<file path="src/rtl/scoreboard_pkg.sv">
// Shared types and default timing for the scoreboard pushbutton processors.
package scoreboard_pkg;

    // Per-channel press classifier states
    typedef enum logic [1:0] {
        IDLE  = 2'd0,
        PRESS = 2'd1,
        LONG  = 2'd2
    } pb_state_t;

    // Default timing, in clock cycles of a 1 kHz system clock
    localparam int PB_DEBOUNCE_TICKS = 20;
    localparam int PB_LONG_TICKS     = 1500;
    localparam int PB_REPEAT_TICKS   = 250;

endpackage

</file>
<file path="src/rtl/pb_channel.sv">
// One pushbutton channel: 2-FF synchroniser, debouncer and short/long/repeat classifier.
module pb_channel
    import scoreboard_pkg::*;
#(
    parameter int DEBOUNCE_TICKS = PB_DEBOUNCE_TICKS,
    parameter int LONG_TICKS     = PB_LONG_TICKS,
    parameter int REPEAT_TICKS   = PB_REPEAT_TICKS,
    parameter bit REPEAT_EN      = 1'b1
) (
    input  logic clk_i,
    input  logic rst_ni,
    input  logic btn_i,
    output logic pressed_o,
    output logic short_o,
    output logic long_o,
    output logic repeat_o
);

    localparam int DB_W   = $clog2(DEBOUNCE_TICKS + 1);
    localparam int HOLD_W = $clog2(LONG_TICKS + 1);
    localparam int REP_W  = $clog2(REPEAT_TICKS + 1);

    logic              sync_1;
    logic              sync_2;
    logic              db_level;
    logic [DB_W-1:0]   db_cnt;
    logic              db_mismatch;
    logic              db_done;
    logic              db_rise;

    pb_state_t         state;
    pb_state_t         state_next;
    logic [HOLD_W-1:0] hold_cnt;
    logic [HOLD_W-1:0] hold_next;
    logic [REP_W-1:0]  rep_cnt;
    logic [REP_W-1:0]  rep_next;
    logic              short_next;
    logic              long_next;
    logic              repeat_next;

    // Two-flop synchroniser for the asynchronous pin
    always_ff @(posedge clk_i or negedge rst_ni) begin
        if (!rst_ni) begin
            sync_1 <= 1'b0;
            sync_2 <= 1'b0;
        end else begin
            sync_1 <= btn_i;
            sync_2 <= sync_1;
        end
    end

    assign db_mismatch = (sync_2 != db_level);
    assign db_done     = db_mismatch && (db_cnt == DB_W'(DEBOUNCE_TICKS - 1));
    // Debounced level goes high on this edge; lets the FSM start counting in step with pressed_o
    assign db_rise     = db_done && !db_level;

    // Debouncer: level follows sync only after DEBOUNCE_TICKS consecutive mismatches
    always_ff @(posedge clk_i or negedge rst_ni) begin
        if (!rst_ni) begin
            db_level <= 1'b0;
            db_cnt   <= '0;
        end else if (db_mismatch) begin
            if (db_done) begin
                db_level <= ~db_level;
                db_cnt   <= '0;
            end else begin
                db_cnt   <= db_cnt + DB_W'(1);
            end
        end else begin
            db_cnt <= '0;
        end
    end

    // Classifier state, counters and registered event pulses
    always_ff @(posedge clk_i or negedge rst_ni) begin
        if (!rst_ni) begin
            state    <= IDLE;
            hold_cnt <= '0;
            rep_cnt  <= '0;
            short_o  <= 1'b0;
            long_o   <= 1'b0;
            repeat_o <= 1'b0;
        end else begin
            state    <= state_next;
            hold_cnt <= hold_next;
            rep_cnt  <= rep_next;
            short_o  <= short_next;
            long_o   <= long_next;
            repeat_o <= repeat_next;
        end
    end

    // Next-state and event logic; a release always beats reaching the long threshold
    always_comb begin
        state_next  = state;
        hold_next   = hold_cnt;
        rep_next    = rep_cnt;
        short_next  = 1'b0;
        long_next   = 1'b0;
        repeat_next = 1'b0;
        case (state)
            IDLE: begin
                if (db_rise) begin
                    state_next = PRESS;
                    hold_next  = '0;
                end
            end
            PRESS: begin
                if (!db_level) begin
                    short_next = 1'b1;
                    // A new rise can coincide with the release being seen when debounce is short
                    state_next = db_rise ? PRESS : IDLE;
                    hold_next  = '0;
                end else if (hold_cnt == HOLD_W'(LONG_TICKS - 1)) begin
                    long_next  = 1'b1;
                    rep_next   = '0;
                    state_next = LONG;
                end else begin
                    hold_next  = hold_cnt + HOLD_W'(1);
                end
            end
            LONG: begin
                if (!db_level) begin
                    state_next = db_rise ? PRESS : IDLE;
                    hold_next  = '0;
                end else if (REPEAT_EN) begin
                    if (rep_cnt == REP_W'(REPEAT_TICKS - 1)) begin
                        repeat_next = 1'b1;
                        rep_next    = '0;
                    end else begin
                        rep_next    = rep_cnt + REP_W'(1);
                    end
                end
            end
            default: begin
                state_next = IDLE;
                hold_next  = '0;
                rep_next   = '0;
            end
        endcase
    end

    assign pressed_o = db_level;

endmodule

</file>
<file path="src/rtl/pushbutton_processor_v2.sv">
// Multi-channel pushbutton processor: one independent pb_channel per button.
module pushbutton_processor_v2
    import scoreboard_pkg::*;
#(
    parameter int NUM_BTN        = 2,
    parameter int DEBOUNCE_TICKS = PB_DEBOUNCE_TICKS,
    parameter int LONG_TICKS     = PB_LONG_TICKS,
    parameter int REPEAT_TICKS   = PB_REPEAT_TICKS,
    parameter bit REPEAT_EN      = 1'b1
) (
    input  logic               clk_i,
    input  logic               rst_ni,
    input  logic [NUM_BTN-1:0] btn_i,
    output logic [NUM_BTN-1:0] pressed_o,
    output logic [NUM_BTN-1:0] short_o,
    output logic [NUM_BTN-1:0] long_o,
    output logic [NUM_BTN-1:0] repeat_o
);

    // Parameter sanity, reported at elaboration
    if (NUM_BTN < 1) begin : g_bad_num_btn
        $error("NUM_BTN must be >= 1");
    end
    if (DEBOUNCE_TICKS < 1) begin : g_bad_debounce
        $error("DEBOUNCE_TICKS must be >= 1");
    end
    if (LONG_TICKS <= DEBOUNCE_TICKS) begin : g_bad_long
        $error("LONG_TICKS must exceed DEBOUNCE_TICKS");
    end
    if (REPEAT_TICKS < 1) begin : g_bad_repeat
        $error("REPEAT_TICKS must be >= 1");
    end

    for (genvar i = 0; i < NUM_BTN; i++) begin : g_ch
        pb_channel #(
            .DEBOUNCE_TICKS (DEBOUNCE_TICKS),
            .LONG_TICKS     (LONG_TICKS),
            .REPEAT_TICKS   (REPEAT_TICKS),
            .REPEAT_EN      (REPEAT_EN)
        ) u_ch (
            .clk_i     (clk_i),
            .rst_ni    (rst_ni),
            .btn_i     (btn_i[i]),
            .pressed_o (pressed_o[i]),
            .short_o   (short_o[i]),
            .long_o    (long_o[i]),
            .repeat_o  (repeat_o[i])
        );
    end

endmodule
</file>
<file path="config.mk">
export PLATFORM = asap7
export DESIGN_NAME = pushbutton_processor_v2
export DESIGN_NICKNAME = d
export VERILOG_FILES = /design/src/rtl/scoreboard_pkg.sv /design/src/rtl/pb_channel.sv /design/src/rtl/pushbutton_processor_v2.sv
export SDC_FILE = /design/constraint.sdc
export NUM_CORES = 1
export LEC_CHECK = 0
export ABC_CLOCK_PERIOD_IN_PS = 480
export BUFFER_PORTS_ARGS = -buffer_cell BUFx3_ASAP7_75t_R
export CAP_MARGIN = 10
export CORE_UTILIZATION = 25
export CORNER = WC
export CTS_CLUSTER_DIAMETER = 40
export CTS_CLUSTER_SIZE = 24
export DETAILED_ROUTE_END_ITERATION = 10
export GPL_ROUTABILITY_DRIVEN = 1
export PLACE_DENSITY = 0.53
export SYNTH_ARGS = -nofsm -noshare
export SYNTH_HDL_FRONTEND = slang
export SYNTH_HIERARCHICAL = 1
export SYNTH_MINIMUM_KEEP_SIZE = 0
export SYNTH_SLANG_ARGS = --single-unit
export TNS_END_PERCENT = 100
</file>
<file path="constraint.sdc">
# times in ps, capacitances in fF
create_clock -name clk_i -period 480 [get_ports clk_i]
set_input_delay 96 -clock clk_i [delete_from_list [all_inputs] [get_ports clk_i]]
set_output_delay 96 -clock clk_i [all_outputs]
set_load 5 [all_outputs]
</file>
==> results.md, run 1 <==
* Dpl hpwl at 626.7 µm
* Top cells by count, synth: 64 x DFFASRHQNx1, 48 x INVx1, 21 x AND2x2, 21 x OR3x1, 19 x OAI21x1
* WP data arrival at 517 ps
* Final core utilization at 0.2983
* Setup bufs post-CTS at 0
* Critical Path, Cell by Cell: OR2x2 -> OR5x1 -> OR4x1 -> AO21x1 -> OAI21x1 -> OA211x2
* Period utilization at 0.9409
* Vias per cell at 6.255
* Slew @ Worst Pin at 166.6 ps
* DRC at 0
* M4 Resource Use GR at 0.01637
* CTS max path bufs at 2
* Count of cell types in the netlist at 34
* Grt total ovfl at 0
* CP max stage cell: DFFASRHQNx1
* Worst VDD drop at 0.001401 V
* Area share of the largest cell type after synthesis at 0.4772
* Most Crowded Layer GR: M2
* Ys flop type: DFFASRHQNx1
* Die height at 16.26 µm
* Required time of the critical path at 545 ps
* Outcome: finished, final reports clean
* Most common cell in the netlist: DFFASRHQNx1
* Fin. Hold Viols at 0
* Root buffer cell: BUFx4
* IO Pins at 12
* M3 GRT Util at 0.08110
* H-tree levels at 3
* Syn. warnings at 34
* Worst-path clk slew at 36 ps
* P&R area growth vs syn at 17.01%
* Clock buffer count from CTS at 9
* Post-route setup slack at 28.35 ps
* First-pass GRT wire length at 1427 µm
* IO Port Bufs at 11
* CTS tree: built
* Hold Buf Count CTS at 2
* Static Leak at 622.4 nW
* Cell taking the most area after synthesis: DFFASRHQNx1
* Cell area after layout at 59.49 µm²
* Routed len/inst at 1.570 µm
* Core Region at 199.4 µm²
* Power, Total at 177.0 µW
* P per Cell Area at 2976 nW/µm²
* Sequential area share after synthesis at 0.4772
* Post-Syn Instances at 352
* Clock Skews at 6.813 ps
* Final min period at 451.6 ps
* Clock Sink Count at 64
* Crit-path max FO at 7
* Die area at 264.4 µm²
* GRT Overall Usage at 0.04143
* Max_cap viols at 0
* CP max stage delay at 97 ps
* Setup TNS at 0 ps
* Layout Cells excl Fill at 549
* Chip width at 16.26 µm
* DRT antenna net count at 0
* Crit Path Class: flop to flop
* RSZ-0062 raised after global routing: no
* Ant. Diodes at 0
* Clk network pwr share at 0.525
* Area after DPL at 57.58 µm²
* Sw Share at 0.3287
* WL final at 862 µm
* Vias in the first global route at 3130
* First-pass iteration count of the detailed router at 4
* Int Pwr at 118.2 µW
* Switching power at 58.19 µW
* Hold Path Class: input port to asynchronous set/reset pin
* Worst-skew pair later-pin latency at 93 ps
* Finish-stage setup viols at 0
* M2 Track Usage GR at 0.09263
* Post-placement cell count at 531
* Seq pwr share at 0.414
* DR vias at 3434
* Post-Syn Area at 50.84 µm²
* Post-synthesis average cell area at 0.1444 µm²
* Crit. End Element: flop
* Rel. slew slack at 0.4793
* Share of layout cells above drive strength 1 at 0.2787
* Top post-synthesis cells by area: DFFASRHQNx1 48%, OAI21x1 4.4%, INVx1 4.1%
* Async SR Flop Fraction at 1.000
* CTS-repair resized insts at 0
* Starting Density at 0.2550
* Max Freq at 2214 MHz
* Drt initial violations at 71
* Routability cong. at 0.5187
* Worst hold slack at 20.01 ps
* Cell Rows at 52
* Synthesis-stage register bit count at 64
* # nets final at 444
* Critical path startpoint category: flop
* Comb power frac at 0.061
* Largest net degree at the start of global routing at 36
* Final Slew Violations at 0
* Placement Setup Slack at 31.46 ps
[cells by family (layout without fill, tap and decap cells)]
family,after synthesis,after routing,synth area share
buffers and inverters,67,98,0.07112
XOR/XNOR,8,8,0.02524
AND/OR/NAND/NOR,119,119,0.2154
AO/OA/AOI/OAI,92,92,0.2093
other,2,64,0.001721
flip-flops,64,64,0.4772
[critical path, delay by kind of cell (launching register included)]
kind | cells | cell delay [ps]
simple gates | 3 | 193
compound gates | 3 | 134
flops | 1 | 97
[routing by layer]
layer	up-vias	wire, µm
M7	-	0
M6	0	0
M5	0	16
M4	13	52
M3	107	437
M2	1974	356
M1	1340	-
[cell usage in the layout (no fill, tap or decap), types with 10 or more instances in the layout]
cell type | Yosys | layout
AO21x1 | 18 | 18
AND2x2 | 21 | 21
AND4x1 | 10 | 10
INVx1 | 48 | 48
OR2x2 | 11 | 11
OAI21x1 | 19 | 19
AND3x1 | 14 | 14
BUFx2 | 10 | 18
DFFASRHQNx1 | 64 | 64
OA21x2 | 16 | 16
OA211x2 | 10 | 10
NOR2x1 | 16 | 16
OR3x1 | 21 | 21
BUFx3 | 6 | 14
TIEHIx1 | 2 | 64
[registers in the layout, indices dropped and copies added (netlist names)]
signal / count
g_ch.u_ch/db_cnt: 10
g_ch.u_ch/state: 4
g_ch.u_ch/long_o: 2
g_ch.u_ch/sync_1: 2
g_ch.u_ch/repeat_o: 2
g_ch.u_ch/rep_cnt: 16
g_ch.u_ch/short_o: 2
g_ch.u_ch/pressed_o: 2
g_ch.u_ch/hold_cnt: 22
g_ch.u_ch/sync_2: 2
[power by group through the flow]
stage               sequential, mW  combinational [mW]  clock (mW)
floorplan                   0.0747             0.00788           0
global placement            0.0753              0.0106           0
detailed placement          0.0754              0.0107           0
CTS                         0.0732              0.0109      0.0953
global route                0.0732              0.0118      0.0991
finish                      0.0732              0.0109      0.0930
[cell type report]
type	count	area, µm²
fill	940	139.9
sequential	64	24.26
multi-input combinational	219	22.88
tap	104	3.033
tie	64	2.799
timing repair buffer	32	2.537
inverter	50	2.216
clock buffer	11	1.298
clock inverter	5	0.4666
[path summary, 6_finish.rpt]
| check | from | end | slack [ps] | cells past startpoint |
|---|---|---|---|---|
| setup / recovery | g_ch[0].u_ch/hold_cnt[1] | g_ch[0].u_ch/rep_cnt[6] | 28 | 6 |
| hold / removal | rst_ni | g_ch[0].u_ch/db_cnt[4] | 20 | 1 |
| setup reg to reg | g_ch[0].u_ch/hold_cnt[1] | g_ch[0].u_ch/rep_cnt[6] | 28 | 6 |
| hold reg to reg | g_ch[0].u_ch/sync_1 | g_ch[0].u_ch/sync_2 | 64 | 1 |
| max in group asynchronous | rst_ni | g_ch[1].u_ch/hold_cnt[7] | 324 | 2 |
| min in group clk_i | btn_i[0] | g_ch[0].u_ch/sync_1 | 24 | 2 |
Note: power is estimated with default switching activity, not from simulation.
==> inputs of run 2 (changes only) <==
Settings changed: BUFFER_PORTS_ARGS -buffer_cell BUFx3_ASAP7_75t_R to default, DONT_BUFFER_PORTS from default to 1, PLACE_DENSITY 0.53 to 0.52, SLEW_MARGIN from default to 20.
==> run 2 against run 1 <==
Final area fell by 0.86%. Clock skew fell by 0.23 ps. Flip-flop and latch count did not move. Critical path depth did not move. Via count fell by 0.87%. Clock-buffer cell count rose by 3. Largest cell class unchanged. First-iteration DRC count fell by 39%. Routed wire length rose by 1.3%. Register-to-register slack improved by 4 ps.
==> results.md, run 2 (synthesis results as in run 1) <==
* M2 Track Usage GR at 0.08920 (-0.003436)
* IO Port Bufs at 0 (-11)
* Required time of the critical path at 542 ps (-3 ps)
* P&R area growth vs syn at 16.00%
* DR vias at 3404 (-0.87%)
* Share of layout cells above drive strength 1 at 0.2654 (-0.01321)
* CTS max path bufs at 2 (unchanged)
* Chip width at 16.26 µm (unchanged)
* FILL cells at 929 (-1.2%)
* Grt total ovfl at 0 (unchanged)
* Crit Path Class: flop to flop
* Die area at 264.4 µm² (unchanged)
* Placement Setup Slack at 31.77 ps (+0.3063 ps)
* CP max stage delay at 95 ps (-2 ps)
* First-pass iteration count of the detailed router at 4 (unchanged)
* Clock buffer count from CTS at 9 (unchanged)
* Worst hold slack at 6.338 ps (-13.67 ps)
* First-pass GRT wire length at 1409 µm (-1.3%)
* M4 Resource Use GR at 0.01786 (+0.001488)
* M3 GRT Util at 0.08235 (+0.001255)
* Post-route setup slack at 32.55 ps (+4.200 ps)
* Critical Path, Cell by Cell: OR2x2 -> OR5x1 -> OR4x1 -> AO21x1 -> OAI21x1 -> OA211x2
* CP max stage cell: DFFASRHQNx1
* Final Slew Violations at 0 (unchanged)
* Core Region at 199.4 µm² (unchanged)
* # nets final at 437 (-1.6%)
* Ant. Diodes at 0 (unchanged)
* Largest net degree at the start of global routing at 65 (+81%)
* Period utilization at 0.9322 (-0.008750)
* Final min period at 447.4 ps (-4.200 ps)
* Starting Density at 0.2550 (unchanged)
* WP data arrival at 510 ps (-7 ps)
* Die height at 16.26 µm (unchanged)
* Slew @ Worst Pin at 172.2 ps (+5.581 ps)
* Vias per cell at 6.292 (+0.59%)
* Max Freq at 2235 MHz (+0.94%)
* Worst-path clk slew at 32 ps (-3 ps)
* WL final at 873 µm (+1.3%)
* Register area at 24.26 µm² (unchanged)
* DRC at 0 (unchanged)
* Static Leak at 601.9 nW (-3.3%)
* Routability cong. at 0.5210 (+0.44%)
* Clock Sink Count at 64 (unchanged)
* Fin. Hold Viols at 0 (unchanged)
* Crit. End Element: flop
* Root buffer cell: BUFx4
* IO Pins at 12 (unchanged)
* Outcome: finished, final reports clean
* Vias in the first global route at 3136 (+0.19%)
* Largest register FFs at 22 (unchanged)
* Critical path startpoint category: flop
* Finish-stage setup viols at 0 (unchanged)
* GRT Overall Usage at 0.04069 (-0.0007365)
* Top reg by flops: g_ch.u_ch/hold_cnt
* Cell Rows at 52 (unchanged)
* Multi-input logic area at 22.88 µm² (unchanged)
* Rel. slew slack at 0.4619 (-0.01744)
* Clock Skews at 6.580 ps (-0.2327 ps)
* Top Registers: g_ch.u_ch/hold_cnt: 22 flops, g_ch.u_ch/rep_cnt: 16 flops, g_ch.u_ch/db_cnt: 10 flops
* P per Cell Area at 3077 nW/µm² (+3.4%)
* Worst-skew pair later-pin latency at 90 ps (-2 ps)
* Most Crowded Layer GR: M2
* H-tree levels at 3 (unchanged)
* Hold Path Class: input port to asynchronous set/reset pin
* RSZ-0062 raised after global routing: no
* Worst VDD drop at 0.0009990 V (-29%)
* DRT antenna net count at 0 (unchanged)
* Dpl hpwl at 618.6 µm (-1.3%)
* Most frequent cells in the layout: 64 x DFFASRHQNx1, 64 x TIEHIx1, 48 x INVx1, 24 x BUFx2
* Crit-path max FO at 7 (unchanged)
* CTS tree: built
* Drt initial violations at 43 (-39%)
* Setup bufs post-CTS at 0 (unchanged)
* Max_cap viols at 0 (unchanged)
* Routed len/inst at 1.614 µm (+2.8%)
## run 2: timing repair
action	CTS	global route
hold endpoints to repair	66	1
hold buffers	4	1
endpoints found under the setup margin	0	0
## run 2: layout make-up
cell class / count / share of cell area
flip-flops and latches: 64 / 0.4114
tie cells: 64 / 0.04747
multi-input cells: 219 / 0.3879
clock buffers: 14 / 0.03016
clock inverters: 1 / 0.001236
inverters: 50 / 0.03758
repair buffers: 25 / 0.03288
well taps: 104 / 0.05142
## run 2: stage by stage
step	std cells	utilization	setup TNS, ps	power [mW]	cell area (µm²)
floorplan	414	-	-4.005	0.08260	53.55
global placement	521	0.2841	0	0.08277	56.66
detailed placement	521	0.2841	0	0.08285	56.66
CTS	540	0.2954	0	0.1841	58.90
global route	541	0.2958	0	0.1889	58.98
finish	541	0.2958	0	0.1815	58.98
## run 2: report_power, final
part	switching (mW)	internal (mW)	total [mW]	leakage (nW)
sequential	0.00186	0.0714	0.0733	119
clock	0.0430	0.0544	0.0975	32.9
combinational	0.00669	0.00350	0.0106	450
## run 2: final timing paths
kind / from / endpoint / slack (ps) / depth (start not counted)
worst max-delay path: g_ch[0].u_ch/hold_cnt[0] / g_ch[0].u_ch/rep_cnt[6] / 33 / 6
worst min-delay path: rst_ni / g_ch[0].u_ch/db_cnt[4] / 6 / 1
worst max register to register: g_ch[0].u_ch/hold_cnt[0] / g_ch[0].u_ch/rep_cnt[6] / 33 / 6
worst min register to register: g_ch[1].u_ch/sync_1 / g_ch[1].u_ch/sync_2 / 64 / 1
max in group asynchronous: rst_ni / g_ch[0].u_ch/db_cnt[2] / 407 / 1
min in group clk_i: btn_i[0] / g_ch[0].u_ch/sync_1 / 29 / 2
## run 2: layer usage
| layer | routed length [µm] | vias to the layer above |
|---|---|---|
| M6 | 0 | 0 |
| M3 | 441 | 94 |
| M2 | 369 | 1973 |
| M5 | 12 | 0 |
| M1 | - | 1325 |
| M7 | 0 | - |
| M4 | 50 | 12 |
## run 2: critical path: cells and delay by family (launching register included)
kind | cells | cell delay (ps)
simple gates | 3 | 194
compound gates | 3 | 131
flops | 1 | 95
==> inputs of run 3 (changes only) <==
Settings changed: RECOVER_POWER from default to 50.
==> run 3 against run 2 <==
The run now ends with max-slew violations unresolved. Clock skew stayed put. Sequential share of layout area rose by 0.071 points. Die area unchanged. Power decreased by 0.11%. Sequential power barely moved. Via count is the same. Register-to-register slack about the same. Non-clock buffer count unchanged. Core utilization down 0.051 points. Setup slack unchanged. Fmax did not move.
==> results.md, run 3 (synthesis results as in run 1) <==
* Worst-path clk slew at 33 ps (about the same)
* Top reg by flops: g_ch.u_ch/hold_cnt
* Dpl hpwl at 618.6 µm (unchanged)
* GRT Overall Usage at 0.04069 (unchanged)
* Clock Skews at 6.580 ps (unchanged)
* H-tree levels at 3 (unchanged)
* RSZ-0062 raised after global routing: no
* Critical Path, Cell by Cell: OR2x2 -> OR5x1 -> OR4x1 -> AO21x1 -> OAI21x1 -> OA211x2
* # nets final at 437 (unchanged)
* WP data arrival at 510 ps (about the same)
* Layout Cells excl Fill at 541 (unchanged)
* P per Cell Area at 3079 nW/µm² (about the same)
* Grt total ovfl at 0 (unchanged)
* Crit-path max FO at 7 (unchanged)
* Share of layout cells above drive strength 1 at 0.2654 (unchanged)
* WP buf/inv at 0 (unchanged)
* Fin. Hold Viols at 0 (unchanged)
* Final Slew Violations at 65 (+65)
* Routability cong. at 0.5210 (unchanged)
* R2R Setup Slk at 33 ps (about the same)
* Clock Sink Count at 64 (unchanged)
* WL final at 873 µm (unchanged)
* Period utilization at 0.9322 (unchanged)
* DRC at 0 (unchanged)
* Clock buffer count from CTS at 9 (unchanged)
* Top Registers: g_ch.u_ch/hold_cnt: 22 flops, g_ch.u_ch/rep_cnt: 16 flops, g_ch.u_ch/db_cnt: 10 flops
* CTS max path bufs at 2 (unchanged)
* Final min period at 447.4 ps (unchanged)
* IO Pins at 12 (unchanged)
* Max_cap viols at 0 (unchanged)
* Setup bufs post-CTS at 0 (unchanged)
* IO Port Bufs at 0 (unchanged)
* Core Region at 199.4 µm² (unchanged)
* P&R area growth vs syn at 15.80%
* Hold Path Class: input port to flop
* Die height at 16.26 µm (unchanged)
* Post-placement cell count at 521 (unchanged)
* Outcome: finished, violations left
* DRT antenna net count at 0 (unchanged)
* Vias per cell at 6.292 (unchanged)
* CTS tree: built
* Critical path startpoint category: flop
* Ant. Diodes at 0 (unchanged)
* Most frequent cells in the layout: 64 x DFFASRHQNx1, 64 x TIEHIx1, 48 x INVx1, 25 x BUFx2
* Max Freq at 2235 MHz (unchanged)
* First-pass GRT wire length at 1409 µm (unchanged)
* Setup TNS at 0 ps (unchanged)
* CP max stage delay at 95 ps (about the same)
* Finish-stage setup viols at 0 (unchanged)
* Cell Rows at 52 (unchanged)
* Chip width at 16.26 µm (unchanged)
* Drt initial violations at 43 (unchanged)
* Failing checks: max-slew violations
* Root buffer cell: BUFx4
* Vias in the first global route at 3136 (unchanged)
* Starting Density at 0.2550 (unchanged)
* Largest register FFs at 22 (unchanged)
* Delay-heaviest family, CP: simple AND/OR/NAND/NOR gates
* CP max stage cell: DFFASRHQNx1
* DR vias at 3404 (unchanged)
* First-pass iteration count of the detailed router at 4 (unchanged)
* Die area at 264.4 µm² (unchanged)
* Crit Path Class: flop to flop
* Static Leak at 599.5 nW (-0.39%)
* Largest net degree at the start of global routing at 65 (unchanged)
* Worst hold slack at 29.10 ps (+22.76 ps)
* Slew @ Worst Pin at 455.2 ps (+283.0 ps)
* Crit. End Element: flop
* Worst VDD drop at 0.0009990 V (about the same)
* Worst-skew pair later-pin latency at 90 ps (about the same)
* Required time of the critical path at 542 ps (about the same)
* Rel. slew slack at -0.4225 (-0.8844)
* Routed len/inst at 1.614 µm (unchanged)
[run 3: cell types whose count changed in the layout (fill, tap and decap cells not counted)]
cell / previous run / this run
BUFx2: 24 / 25
BUFx8: 2 / 1
[run 3: path summary, 6_finish.rpt]
check                                    startpoint                       to  cells past startpoint
max                        g_ch[0].u_ch/hold_cnt[0]  g_ch[0].u_ch/rep_cnt[6]                      6
min                                        btn_i[0]      g_ch[0].u_ch/sync_1                      2
max reg2reg                g_ch[0].u_ch/hold_cnt[0]  g_ch[0].u_ch/rep_cnt[6]                      6
min reg2reg                     g_ch[1].u_ch/sync_1      g_ch[1].u_ch/sync_2                      1
max in group asynchronous                    rst_ni   g_ch[0].u_ch/db_cnt[2]                      1
min in group asynchronous                    rst_ni   g_ch[0].u_ch/db_cnt[4]                      1
[run 3: report_power, final]
part	leakage, nW	total, mW	internal [mW]	switching (mW)
Clock	32.9	0.0975	0.0544	0.0430
Sequential	119	0.0734	0.0714	0.00186
Combinational	448	0.0104	0.00329	0.00669
Total	600	0.181	0.129	0.0516
[run 3: layout make-up]
type	count	area, µm²
Tie cell	64	2.799
Tap cell	104	3.033
Clock buffer	14	1.779
Multi-Input combinational cell	219	22.88
Sequential cell	64	24.26
Fill cell	931	140.5
Timing Repair Buffer	25	1.837
Clock inverter	1	0.07290
Inverter	50	2.216
[run 3: through the flow]
| stage | utilization | area, µm² | setup WS (ps) | power, mW |
|---|---|---|---|---|
| finish | 0.2953 | 58.87 | 32.55 | 0.1813 |
| detailed placement | 0.2841 | 56.66 | 31.77 | 0.08285 |
| floorplan | - | 53.55 | -4.005 | 0.08260 |
| global route | 0.2953 | 58.87 | 18.42 | 0.1887 |
| CTS | 0.2954 | 58.90 | 30.46 | 0.1841 |
| global placement | 0.2841 | 56.66 | 39.41 | 0.08277 |
[run 3: what timing repair did]
item / 4_1_cts / 5_1_grt
endpoints found under the hold margin: 66 / 1
setup endpoints to repair: 0 / 0
hold buffers: 4 / 1
[run 3: per-layer routing]
layer,routed length [µm],part of all wire,global-route usage,vias up
M7,0,0,0,-
M6,0,0,0,0
M5,12,0.014,0.008651,0
M4,50,0.057,0.01786,12
M3,441,0.51,0.08235,94
M2,369,0.42,0.08920,1973
M1,-,-,-,1325
